[src/rtl/mem_port_arbiter.sv]
// Three-port arbiter (fetch, load/store, debug) in front of one single-port memory.
// Two-cycle access: ISSUE presents address/data, RESP returns read data.
module mem_port_arbiter #(
    parameter int AW           = 16,
    parameter int DW           = 16,
    parameter int STARVE_LIMIT = 8
) (
    input  logic          clock,
    input  logic          reset_n,
    input  logic          i_req,
    input  logic [AW-1:0] i_addr,
    output logic          i_gnt,
    output logic          i_done,
    output logic [DW-1:0] i_rdata,
    input  logic          d_req,
    input  logic          d_we,
    input  logic [AW-1:0] d_addr,
    input  logic [DW-1:0] d_wdata,
    output logic          d_gnt,
    output logic          d_done,
    output logic [DW-1:0] d_rdata,
    input  logic          x_req,
    input  logic          x_we,
    input  logic [AW-1:0] x_addr,
    input  logic [DW-1:0] x_wdata,
    output logic          x_gnt,
    output logic          x_done,
    output logic [DW-1:0] x_rdata,
    output logic [AW-1:0] mem_address,
    output logic [DW-1:0] mem_data,
    output logic          mem_wren,
    input  logic [DW-1:0] mem_q,
    output logic          busy,
    output logic [1:0]    owner
);

    typedef enum logic [1:0] {IDLE, ISSUE, RESP} state_t;

    localparam logic [1:0] OWN_NONE = 2'd0;
    localparam logic [1:0] OWN_I    = 2'd1;
    localparam logic [1:0] OWN_D    = 2'd2;
    localparam logic [1:0] OWN_X    = 2'd3;
    localparam logic [7:0] LIMIT    = 8'(STARVE_LIMIT);

    state_t        state;
    logic [7:0]    starve_cnt;
    logic          cur_we;
    logic [DW-1:0] i_hold, d_hold, x_hold;

    logic          arb_en, in_resp;
    logic          i_elig, d_elig, x_elig;
    logic [1:0]    win;
    logic          win_we;
    logic [AW-1:0] win_addr;
    logic [DW-1:0] win_data;

    assign in_resp = (state == RESP);
    assign arb_en  = (state == IDLE) || in_resp;

    // The owner in RESP is excluded so a req held across done is not re-granted.
    assign i_elig = i_req && !(in_resp && owner == OWN_I);
    assign d_elig = d_req && !(in_resp && owner == OWN_D);
    assign x_elig = x_req && !(in_resp && owner == OWN_X);

    always_comb begin
        win = OWN_NONE;
        if (arb_en) begin
            if (x_elig && starve_cnt >= LIMIT) win = OWN_X;
            else if (d_elig)                   win = OWN_D;
            else if (i_elig)                   win = OWN_I;
            else if (x_elig)                   win = OWN_X;
        end
    end

    always_comb begin
        win_we   = 1'b0;
        win_addr = '0;
        win_data = '0;
        unique case (win)
            OWN_I: win_addr = i_addr;
            OWN_D: begin
                win_we   = d_we;
                win_addr = d_addr;
                win_data = d_wdata;
            end
            OWN_X: begin
                win_we   = x_we;
                win_addr = x_addr;
                win_data = x_wdata;
            end
            default: ;
        endcase
    end

    // Read data flows straight from mem_q during RESP, then is held.
    assign i_rdata = (in_resp && owner == OWN_I && !cur_we) ? mem_q : i_hold;
    assign d_rdata = (in_resp && owner == OWN_D && !cur_we) ? mem_q : d_hold;
    assign x_rdata = (in_resp && owner == OWN_X && !cur_we) ? mem_q : x_hold;

    always_ff @(posedge clock) begin
        if (!reset_n) begin
            state       <= IDLE;
            owner       <= OWN_NONE;
            busy        <= 1'b0;
            cur_we      <= 1'b0;
            starve_cnt  <= '0;
            i_gnt       <= 1'b0;
            d_gnt       <= 1'b0;
            x_gnt       <= 1'b0;
            i_done      <= 1'b0;
            d_done      <= 1'b0;
            x_done      <= 1'b0;
            mem_address <= '0;
            mem_data    <= '0;
            mem_wren    <= 1'b0;
            i_hold      <= '0;
            d_hold      <= '0;
            x_hold      <= '0;
        end else begin
            i_gnt    <= 1'b0;
            d_gnt    <= 1'b0;
            x_gnt    <= 1'b0;
            i_done   <= 1'b0;
            d_done   <= 1'b0;
            x_done   <= 1'b0;
            mem_wren <= 1'b0;

            if (in_resp && !cur_we) begin
                unique case (owner)
                    OWN_I:   i_hold <= mem_q;
                    OWN_D:   d_hold <= mem_q;
                    OWN_X:   x_hold <= mem_q;
                    default: ;
                endcase
            end

            if (state == ISSUE) begin
                state  <= RESP;
                i_done <= (owner == OWN_I);
                d_done <= (owner == OWN_D);
                x_done <= (owner == OWN_X);
            end else if (win != OWN_NONE) begin
                state       <= ISSUE;
                owner       <= win;
                busy        <= 1'b1;
                cur_we      <= win_we;
                mem_address <= win_addr;
                mem_data    <= win_data;
                mem_wren    <= win_we;
                i_gnt       <= (win == OWN_I);
                d_gnt       <= (win == OWN_D);
                x_gnt       <= (win == OWN_X);
            end else begin
                state <= IDLE;
                owner <= OWN_NONE;
                busy  <= 1'b0;
            end

            if (arb_en) begin
                if (!x_req || win == OWN_X)
                    starve_cnt <= '0;
                else if (win != OWN_NONE && starve_cnt != 8'hFF)
                    starve_cnt <= starve_cnt + 8'd1;
            end
        end
    end

endmodule
[config.mk]
export PLATFORM = ihp-sg13g2
export DESIGN_NAME = mem_port_arbiter
export DESIGN_NICKNAME = d
export VERILOG_FILES = /design/src/rtl/mem_port_arbiter.sv
export SDC_FILE = /design/constraint.sdc
export NUM_CORES = 1
export LEC_CHECK = 0
export BUFFER_PORTS_ARGS = -buffer_cell sg13g2_buf_2
export CAP_MARGIN = 20
export CELL_PAD_IN_SITES_DETAIL_PLACEMENT = 0
export CELL_PAD_IN_SITES_GLOBAL_PLACEMENT = 2
export CORE_MARGIN = 35
export CORE_UTILIZATION = 33
export DETAILED_ROUTE_END_ITERATION = 6
export PLACE_DENSITY = 0.94
export SLEW_MARGIN = 20
export SYNTH_ARGS = -nofsm -noshare
export SYNTH_HDL_FRONTEND = slang
export SYNTH_SLANG_ARGS = --single-unit
[constraint.sdc]
create_clock -name clock -period 1.7 [get_ports clock]
set_input_delay 0.255 -clock clock [delete_from_list [all_inputs] [get_ports clock]]
set_output_delay 0.255 -clock clock [all_outputs]
set_load 0.01 [all_outputs]
==> summary.txt, run 1 <==
STA
  – Peak Freq: 616.2 MHz
  – Relative slew slack: around nine tenths
  – RSZ-0062 raised after global routing: yes
  – Minimum clock period: between 1500 and 2000 ps
  – Max-slew violations: 0
  – Fin Clk Skew: 27.87 ps
  – Tcrit/Tclk final: between 90% and 100%
  – Final setup violation count: 0
  – Max-fanout violation count: 1
  – Worst setup margin: a little under 80 ps
  – Fin. Hold Viols: 0
  – Least-Margin Pin Slew: between 200 and 300 ps

Route
  – Metal2 wire length: 12830 um
  – Metal3 wire length: between 10000 and 15000 um
  – Drt pass-1 iters: 4
  – Remaining DRCs: 0
  – Metal4 routed WL: roughly 640 um
  – Vias/cell: 5.362
  – Routed wire length: ~26000 um
  – Post-route ant nets: 0
  – DR vias: approximately 4400
  – WL/cell: 31.16 um
  – Iteration-0 DRC Markers: between 200 and 250

Finish
  – Layout cell share with drive strength beyond 1: a little under a third
  – Post-layout instance area: around 13000 um2
  – Layout area overhead: 41.48%
  – NumNets Final: just over 900
  – FILL cells: roughly 1500
  – Antenna Cells: 0

Logic synthesis
  – Yosys warns: 1
  – Simple-gate share of the synthesized area: 12.87%
  – Seq/Total Area, Yosys: ~56%
  – Post-synth top area cell: dfrbpq_1
  – Synth Instances: 466
  – Mux cell area share after synthesis: just over 10%
  – Area contributors post-synth: dfrbpq_1, mux2_1, and2_1
  – XOR/XNOR share of the synthesized area: less than 1%
  – Yosys reg bits: about 100
  – Synth unique cells: 34
  – Post-synthesis compound-gate area fraction: around 16%
  – Post-synth top flop: dfrbpq_1
  – Main combinational cell family by area after synthesis: compound AO/OA/AOI/OAI gates
  – Avg Inst Size Synth: around 19 um2
  – Netlist Area Pre-Place: about 8800 um2
  – Synth top area share: 55.98%

Placed design
  – Placed cell area: approximately 11000 um2
  – IO Port Bufs: about 190
  – Hpwl dp: 21630 um
  – GP Congestion: approximately 0.59
  – Pre-CTS worst setup slack: about 140 ps

Hold path
  – Worst hold path type: in -> reg

Die
  – Starting Density: between 30% and 40%
  – Die X: around 230 um
  – Tap cells: 0
  – Die area: roughly 55000 um2
  – Rows: 42
  – IO Count: ~190
  – Core area: approximately 26000 um2
  – Die Ht: between 200 and 250 um

CTS
  – CTS clk-pin slew, worst paths: 30 ps
  – H-Tree Depth: 4
  – CTS tree: built
  – CTS sink count: 101
  – CTS Hold Bufs: 0
  – Maximum clock insertion buffer count: 2
  – Later-pin clock latency in the skew report: between 300 and 400 ps
  – Inserted Clock Buffers: 17
  – Clk root buf: buf_8

GRT
  – First-pass GRT wire length: 36330 um
  – Number of global-route vias before repair: about 4700
  – Global route total overflow: 0
  – Global Route Usage Sum: ~6.1%
  – Initial antenna violation count: 0
  – Largest net degree at the start of global routing: 17

Critical path
  – CP max-delay cell: dfrbpq_2
  – Crit start category: flop
  – Most used cell, CP: buf_1
  – Critical path buffer and inverter count: 7
  – CP max FO: 7
  – Critical path required time: approximately 1900 ps
  – Crit path max-delay family: buffers and inverters
  – Worst path max stage delay: approximately 210 ps
  – WS Path Type: reg -> reg
  – Critical Path AT: roughly 1800 ps
  – CP cell instances: nand3b_1 > buf_1 > buf_1 > buf_1 > o21ai_1 > buf_2 > nor2b_2 > nor4_2 > buf_2 > buf_1 > buf_1 > a22oi_1 > a21oi_2
  – Critical Path Sink Type: flop

Pwr
  – PD cells: roughly 500 nW/um2
  – Sequential Power Share: between 50% and 60%
  – Leak: 0.9166 uW
  – Clk pwr share: 35.3%
  – Peak supply drop: 7.130 mV
  – Net switching power: around 1100 uW
  – Combinational power share: a little under a tenth
  – Sw Ratio: ~18%
  – Int Pwr: 5026 uW

Outcome
  – Violated checks: max-fanout violations
  – Status: finished, violations left

Job
  – Max-cap violation count: 0
cells by family after synthesis:
kind of cell	count (synthesis)
compound gates	139
xor+xnor	3
buf+inv	49
flops	101
mux	50
other cells	1
simple gates	123
power by group through the flow:
| stage | Clock (uW) | Combinational (uW) | Sequential, uW |
|---|---|---|---|
| after floorplan | 0 | 259 | 3430 |
| after global placement | 0 | 528 | 3420 |
| after detailed placement | 0 | 536 | 3420 |
| after CTS | 2200 | 540 | 3400 |
| after global routing | 2300 | 613 | 3400 |
| final | 2150 | 556 | 3400 |
area by class of cell:
class / count / area [um2] / share of cell area [%]
Multi-Input combinational cell: 315 / 3511 / 28.07
Clock buffer: 17 / 749.3 / 5.992
Sequential cell: 101 / 4955 / 39.62
Clock inverter: 11 / 59.88 / 0.4787
Tie cell: 101 / 733.0 / 5.861
Timing Repair Buffer: 265 / 2442 / 19.53
Inverter: 10 / 56.25 / 0.4497
synth_stat cells (3+ instances only):
cell,n
and2_1,58
nor3_1,8
buf_8,3
dfrbpq_1,101
nor2b_1,3
nor2_1,9
inv_1,10
nand3_1,3
nand3b_1,3
a21oi_2,9
a22oi_1,35
mux2_1,50
a21o_1,3
buf_1,31
a21oi_1,46
o21ai_1,45
buf_2,3
or2_1,14
nand2_1,8
nand2b_1,8
registers in the layout (all words and copies together) (netlist names):
| name | count |
|---|---|
| cur_we | 1 |
| x_gnt | 1 |
| x_hold | 16 |
| d_done | 1 |
| mem_address | 16 |
| x_done | 1 |
| i_done | 1 |
| state | 2 |
| d_gnt | 1 |
| i_gnt | 1 |
| mem_data | 16 |
| busy | 1 |
| i_hold | 16 |
| owner | 2 |
| starve_cnt | 8 |
| d_hold | 16 |
| mem_wren | 1 |
cell usage in the layout, fill, tap and decap left out, types with 9 or more instances in the layout:
| cell | synthesis | layout |
|---|---|---|
| inv_1 | 10 | 20 |
| nor2_1 | 9 | 9 |
| a21oi_2 | 9 | 9 |
| a21oi_1 | 46 | 46 |
| dfrbpq_1 | 101 | 97 |
| a22oi_1 | 35 | 35 |
| o21ai_1 | 45 | 45 |
| buf_4 | 2 | 9 |
| buf_2 | 3 | 205 |
| mux2_1 | 50 | 50 |
| buf_16 | 0 | 16 |
| tiehi | 1 | 101 |
| and2_1 | 58 | 58 |
| buf_1 | 31 | 46 |
| or2_1 | 14 | 14 |
worst reg2reg max path: stages (launching register included):
cell,delay [ps]
dfrbpq_2,210
nand3b_1,130
buf_1,90
buf_1,60
buf_1,70
o21ai_1,90
buf_2,120
nor2b_2,60
nor4_2,140
buf_2,130
buf_1,70
buf_1,140
a22oi_1,120
a21oi_2,70
repair_timing:
action,in CTS,in global routing
cloned,0,0
gates resized for setup,6,23
setup buffers,4,16
endpoints found under the hold margin,0,0
endpoints found under the setup margin,43,64
pin swaps,1,4
worst paths after layout:
path                              start                           to  slack [ps]  cells past startpoint
setup / recovery  owner[0]$_SDFFE_PN0N_  mem_address[7]$_SDFFE_PN0P_          80                     13
hold reg to reg       busy$_SDFFE_PN0N_            busy$_SDFFE_PN0N_         310                      2
setup reg to reg  owner[0]$_SDFFE_PN0N_  mem_address[7]$_SDFFE_PN0P_          80                     13
hold / removal                d_addr[4]  mem_address[4]$_SDFFE_PN0P_         160                      3
per-stage QoR:
stage | instances | total power, uW | TNS, ps | hold slack [ps] | util [%]
2_1_floorplan | 566 | 3687 | 0 | 272.3 | -
5_1_grt | 820 | 6316 | -7.841 | 93.76 | 48.27
4_1_cts | 805 | 6141 | 0 | 151.6 | 47.38
3_3_place_gp | 773 | 3947 | 0 | 293.8 | 44.02
3_5_place_dp | 773 | 3961 | 0 | 301.5 | 44.02
6_report | 820 | 6107 | 0 | 159.3 | 48.27
layer usage:
metal | share of wire, % | track usage (%)
Metal3 | 47 | 10.38
Metal4 | 2.5 | 0
Metal5 | 0.012 | 0
Metal2 | 50 | 14.39
Power figures use the tool's default switching activity.
==> run 2: changes to the inputs <==
--- a/constraint.sdc
+++ b/constraint.sdc
@@ -3,2 +3,2 @@
 set_output_delay 0.255 -clock clock [all_outputs]
-set_load 0.01 [all_outputs]
+set_load 0.02 [all_outputs]
==> summary.txt, run 2 (synthesized netlist as in run 1, its figures left out) <==
CTS
  – CTS sink count: roughly 100
  – Inserted Clock Buffers: 17
  – CTS tree: built
  – CTS clk-pin slew, worst paths: roughly 30 ps
  – Maximum clock insertion buffer count: 2
  – Later-pin clock latency in the skew report: between 300 and 400 ps
  – Clk root buf: buf_8
  – H-Tree Depth: 4

STA
  – Max-slew violations: 0
  – Peak Freq: between 600 and 700 MHz
  – Fin Clk Skew: around 11 ps
  – Hold WS: ~170 ps
  – Tcrit/Tclk final: a little over nine tenths
  – Final setup violation count: 0
  – Minimum clock period: between 1500 and 2000 ps
  – Fin Setup TNS: 0 ps
  – Max-fanout violation count: 1
  – RSZ-0062 raised after global routing: no
  – Fin. Hold Viols: 0
  – Least-Margin Pin Slew: approximately 240 ps
  – Relative slew slack: between 90% and 100%

Route
  – Remaining DRCs: 0
  – Drt pass-1 iters: 4
  – Vias/cell: 5.396
  – DR vias: roughly 4400
  – Post-route ant nets: 0
  – Metal4 routed WL: 385 um
  – WL/cell: around 31 um
  – Routed wire length: about 26000 um
  – Metal3 wire length: 12200 um
  – Iteration-0 DRC Markers: ~280
  – Metal2 wire length: around 13000 um

Pwr
  – Peak supply drop: between 4 and 5 mV
  – Leak: between 0.9 and 1 uW
  – PD cells: 494.0 nW/um2

Finish
  – Layout area overhead: 40.48%
  – Layout cell share with drive strength beyond 1: 30.47%
  – Post-layout instance area: ~12000 um2
  – Antenna Cells: 0
  – Most frequent cells in the layout: buf_2, tiehi, dfrbpq_1
  – NumNets Final: just over 900
  – Most common cell after layout, fill and taps aside: buf_2

Critical path
  – Crit path max-delay family: buffers and inverters
  – R2R depth: 10
  – Critical Path Sink Type: output port
  – CP cell instances: nand3b_1 > buf_2 > nor3_2 > buf_8 > buf_2 > mux2_1 > buf_8
  – CP max-delay cell: dfrbpq_2
  – CP max FO: 7
  – Crit start category: flop
  – Critical path buffer and inverter count: 4
  – WS Path Type: reg -> out
  – Critical Path AT: approximately 1400 ps
  – Worst path max stage delay: around 220 ps
  – Critical path required time: ~1400 ps
  – Critical path depth: 7

Placed design
  – GP Congestion: 0.5913
  – IO Port Bufs: roughly 190
  – Hpwl dp: around 22000 um
  – Placed cell area: roughly 11000 um2

GRT
  – First-pass GRT wire length: roughly 37000 um
  – Largest net degree at the start of global routing: 17
  – Metal3 usage in global routing: around a tenth
  – Initial antenna violation count: 0
  – Metal4 Use GR: 0%
  – Number of global-route vias before repair: approximately 4700
  – Global Route Metal2 Usage: 14.47%
  – Global Route Usage Sum: under 10%
  – Global route total overflow: 0
  – Grt peak-use layer: Metal2

Outcome
  – Status: finished, violations left
  – Violated checks: max-fanout violations

Die
  – IO Count: ~190
  – Die X: 233.7 um
  – Core area: ~26000 um2
  – Tap cells: 0
  – Die Ht: roughly 230 um
  – Starting Density: between 30 and 40%
  – Die area: 54600 um2
  – Rows: 42

Hold path
  – Worst hold path type: in -> reg
  – Worst hold path depth: 3

Job
  – Max-cap violation count: 0
-- run 2: cell types whose count changed in the layout (fill, tap and decap cells not counted), sizes merged --
cell,previous run,this run
buf,282,276
-- run 2: worst paths after layout --
kind | startpoint | to | slack (ps)
setup / recovery | state[1]$_SDFF_PN0_ | x_rdata[14] | 90
hold reg to reg | starve_cnt[7]$_SDFFE_PN0P_ | starve_cnt[7]$_SDFFE_PN0P_ | 300
setup reg to reg | state[1]$_SDFF_PN0_ | mem_data[15]$_SDFFE_PN0P_ | 150
hold / removal | d_wdata[1] | mem_data[1]$_SDFFE_PN0P_ | 170
-- run 2: layout make-up --
class / instances / area, um2
clock buffer: 17 / 749.3
clock inverter: 11 / 59.88
fill: 1544 / 13490
inverter: 10 / 54.43
multi-input combinational: 315 / 3493
sequential: 101 / 4955
tie: 101 / 733.0
timing repair buffer: 259 / 2373
-- run 2: tightest hold or removal path: stages --
cell and delay (ps):
buf_2 60, a22oi_1 60, a21oi_1 60
-- run 2: power breakdown --
part	internal (uW)	switching, uW
sequential	3350	42.0
combinational	235	350
clock	1430	724
total	5020	1120
-- run 2: per-stage QoR --
step / setup slack (ps) / utilization (%) / std cells / total power [uW]
final: 87.01 / 47.93 / 814 / 6134
after floorplan: 226.9 / - / 566 / 3725
after global placement: 191.3 / 44.08 / 775 / 3987
after CTS: 12.82 / 47.56 / 807 / 6179
after detailed placement: 130.6 / 44.08 / 775 / 4001
after global routing: 17.31 / 47.93 / 814 / 6339
-- run 2: layer usage --
| metal | vias to the layer above | share of wire [%] |
|---|---|---|
| Metal1 | 2305 | - |
| Metal2 | 1999 | 51 |
| Metal3 | 88 | 48 |
| Metal4 | 0 | 1.5 |
| Metal5 | - | 0 |
-- run 2: repair_timing --
action,in CTS,in global routing
gates resized for setup,10,9
hold endpoints to repair,0,0
pin swaps,2,3
hold buffers,0,0
endpoints found under the setup margin,44,48
setup buffers,4,7
==> run 3: changes to the inputs <==
CORE_MARGIN = 24   (was 35)
==> summary.txt, run 3 (synthesized netlist as in run 1, its figures left out) <==
Critical path
  – Crit start category: flop
  – Reg-to-Reg End: mem_data[2]$_SDFFE_PN0P_
  – CP max FO: 8
  – Critical Path AT: ~1400 ps
  – Critical path required time: roughly 1400 ps
  – WS Path Type: reg -> out
  – R2R depth: 9
  – Most used cell, CP: buf_2
  – Worst r2r src: state[1]$_SDFF_PN0_
  – CP max-delay cell: dfrbpq_1
  – Worst reg-to-reg setup slack: between 150 and 200 ps
  – Critical Path Sink Type: output port
  – CP cell instances: nand2b_2 > nor3_2 > buf_2 > mux2_1 > buf_2
  – Worst path max stage delay: 260 ps

CTS
  – Inserted Clock Buffers: 17
  – CTS tree: built
  – Clk root buf: buf_8
  – Maximum clock insertion buffer count: 2
  – CTS Hold Bufs: 0
  – Later-pin clock latency in the skew report: approximately 310 ps
  – CTS clk-pin slew, worst paths: approximately 30 ps
  – CTS sink count: a little over 100
  – H-Tree Depth: 4

STA
  – Peak Freq: a little over 600 MHz
  – Max-fanout violation count: 1
  – Fin Setup TNS: 0 ps
  – RSZ-0062 raised after global routing: no
  – Hold WS: ~160 ps
  – Max-slew violations: 0
  – Minimum clock period: approximately 1600 ps
  – Fin. Hold Viols: 0
  – Final setup violation count: 0
  – Fin Clk Skew: ~16 ps
  – Relative slew slack: about nine tenths
  – Tcrit/Tclk final: between 90% and 100%
  – Least-Margin Pin Slew: approximately 250 ps

GRT
  – Number of global-route vias before repair: ~4700
  – Metal3 usage in global routing: between 10 and 15%
  – Largest net degree at the start of global routing: 17
  – Global route total overflow: 0
  – Global Route Metal2 Usage: between 15 and 20%
  – Global Route Usage Sum: just under 7%
  – First-pass GRT wire length: roughly 34000 um
  – Grt peak-use layer: Metal2
  – Metal4 Use GR: 0%
  – Initial antenna violation count: 0

Die
  – Starting Density: between 30% and 40%
  – Core area: 25910 um2
  – IO Count: 193
  – Tap cells: 0
  – Die area: 44800 um2
  – Die X: approximately 210 um
  – Die Ht: ~210 um
  – Rows: 42

Outcome
  – Violated checks: max-fanout violations
  – Status: finished, violations left

Finish
  – Layout cell share with drive strength beyond 1: roughly 30%
  – Antenna Cells: 0
  – Most common cell after layout, fill and taps aside: buf_2
  – NumNets Final: a little over 900
  – Layout area overhead: 40.78%
  – Most frequent cells in the layout: buf_2, tiehi, dfrbpq_1

Placed design
  – IO Port Bufs: approximately 190
  – Hpwl dp: 19030 um
  – GP Congestion: 0.5949

Pwr
  – Leak: 0.9144 uW
  – Peak supply drop: about 8.4 mV
  – PD cells: 492.0 nW/um2

Hold path
  – Worst Hold End: mem_address[2]$_SDFFE_PN0P_
  – Worst hold path depth: 3
  – Hold Crit Start: d_addr[2]
  – Worst hold path type: in -> reg

Route
  – Iteration-0 DRC Markers: 135
  – Drt pass-1 iters: 4
  – WL/cell: around 28 um
  – DR vias: 4389
  – Remaining DRCs: 0
  – Routed wire length: 23200 um
  – Vias/cell: approximately 5.4
  – Post-route ant nets: 0

Job
  – Max-cap violation count: 0
-- run 3: cell type report --
cell class                 instances  area [um2]
timing repair buffer             264        2395
clock inverter                    11       59.88
tie                              101       733.0
sequential                       101        4953
multi-input combinational        315        3500
clock buffer                      17       749.3
fill                            1532       13460
inverter                          10       54.43
-- run 3: how the worst max path moves through the flow --
stage	start	cells past startpoint	end
6_report	owner[1]$_SDFFE_PN0N_	5	d_rdata[10]
2_1_floorplan	owner[1]$_SDFFE_PN0N_	6	d_rdata[0]
5_1_grt	owner[1]$_SDFFE_PN0N_	5	d_rdata[3]
4_1_cts	state[1]$_SDFF_PN0_	6	i_rdata[5]
3_3_place_gp	state[1]$_SDFF_PN0_	5	x_rdata[4]
3_5_place_dp	state[1]$_SDFF_PN0_	5	x_rdata[4]
-- run 3: critical path: cells and delay by family, from the launching register on --
kind / cells / cell delay (ps)
AND/OR/NAND/NOR: 2 / 290
multiplexers: 1 / 210
flip-flops: 1 / 260
buffers and inverters: 2 / 300
-- run 3: metrics by stage --
step	util, %	std cells	total power (uW)	setup slack (ps)	area [um2]
after CTS	47.65	809	6171	2.505	12350
after global routing	48.03	819	6337	11.89	12450
after detailed placement	44.18	777	3996	82.04	11450
after floorplan	-	566	3725	226.9	9566
after global placement	44.18	777	3986	129.5	11450
final	48.03	819	6123	90.12	12450
-- run 3: power breakdown --
group	internal (uW)	switching [uW]	total [uW]
Clock	1430	714	2140
Combinational	240	344	584
Sequential	3350	42.6	3390
-- run 3: metal layers --
layer | share of wire [%] | wire (um)
Metal2 | 52 | 12090
Metal3 | 47 | 10800
Metal4 | 1.3 | 312
Metal5 | 0 | 0
-- run 3: what timing repair did --
action / in CTS / in global routing
setup endpoints to repair: 44 / 52
cloned: 0 / 0
setup buffers: 4 / 10
pin swaps: 2 / 3
resized for setup: 8 / 6
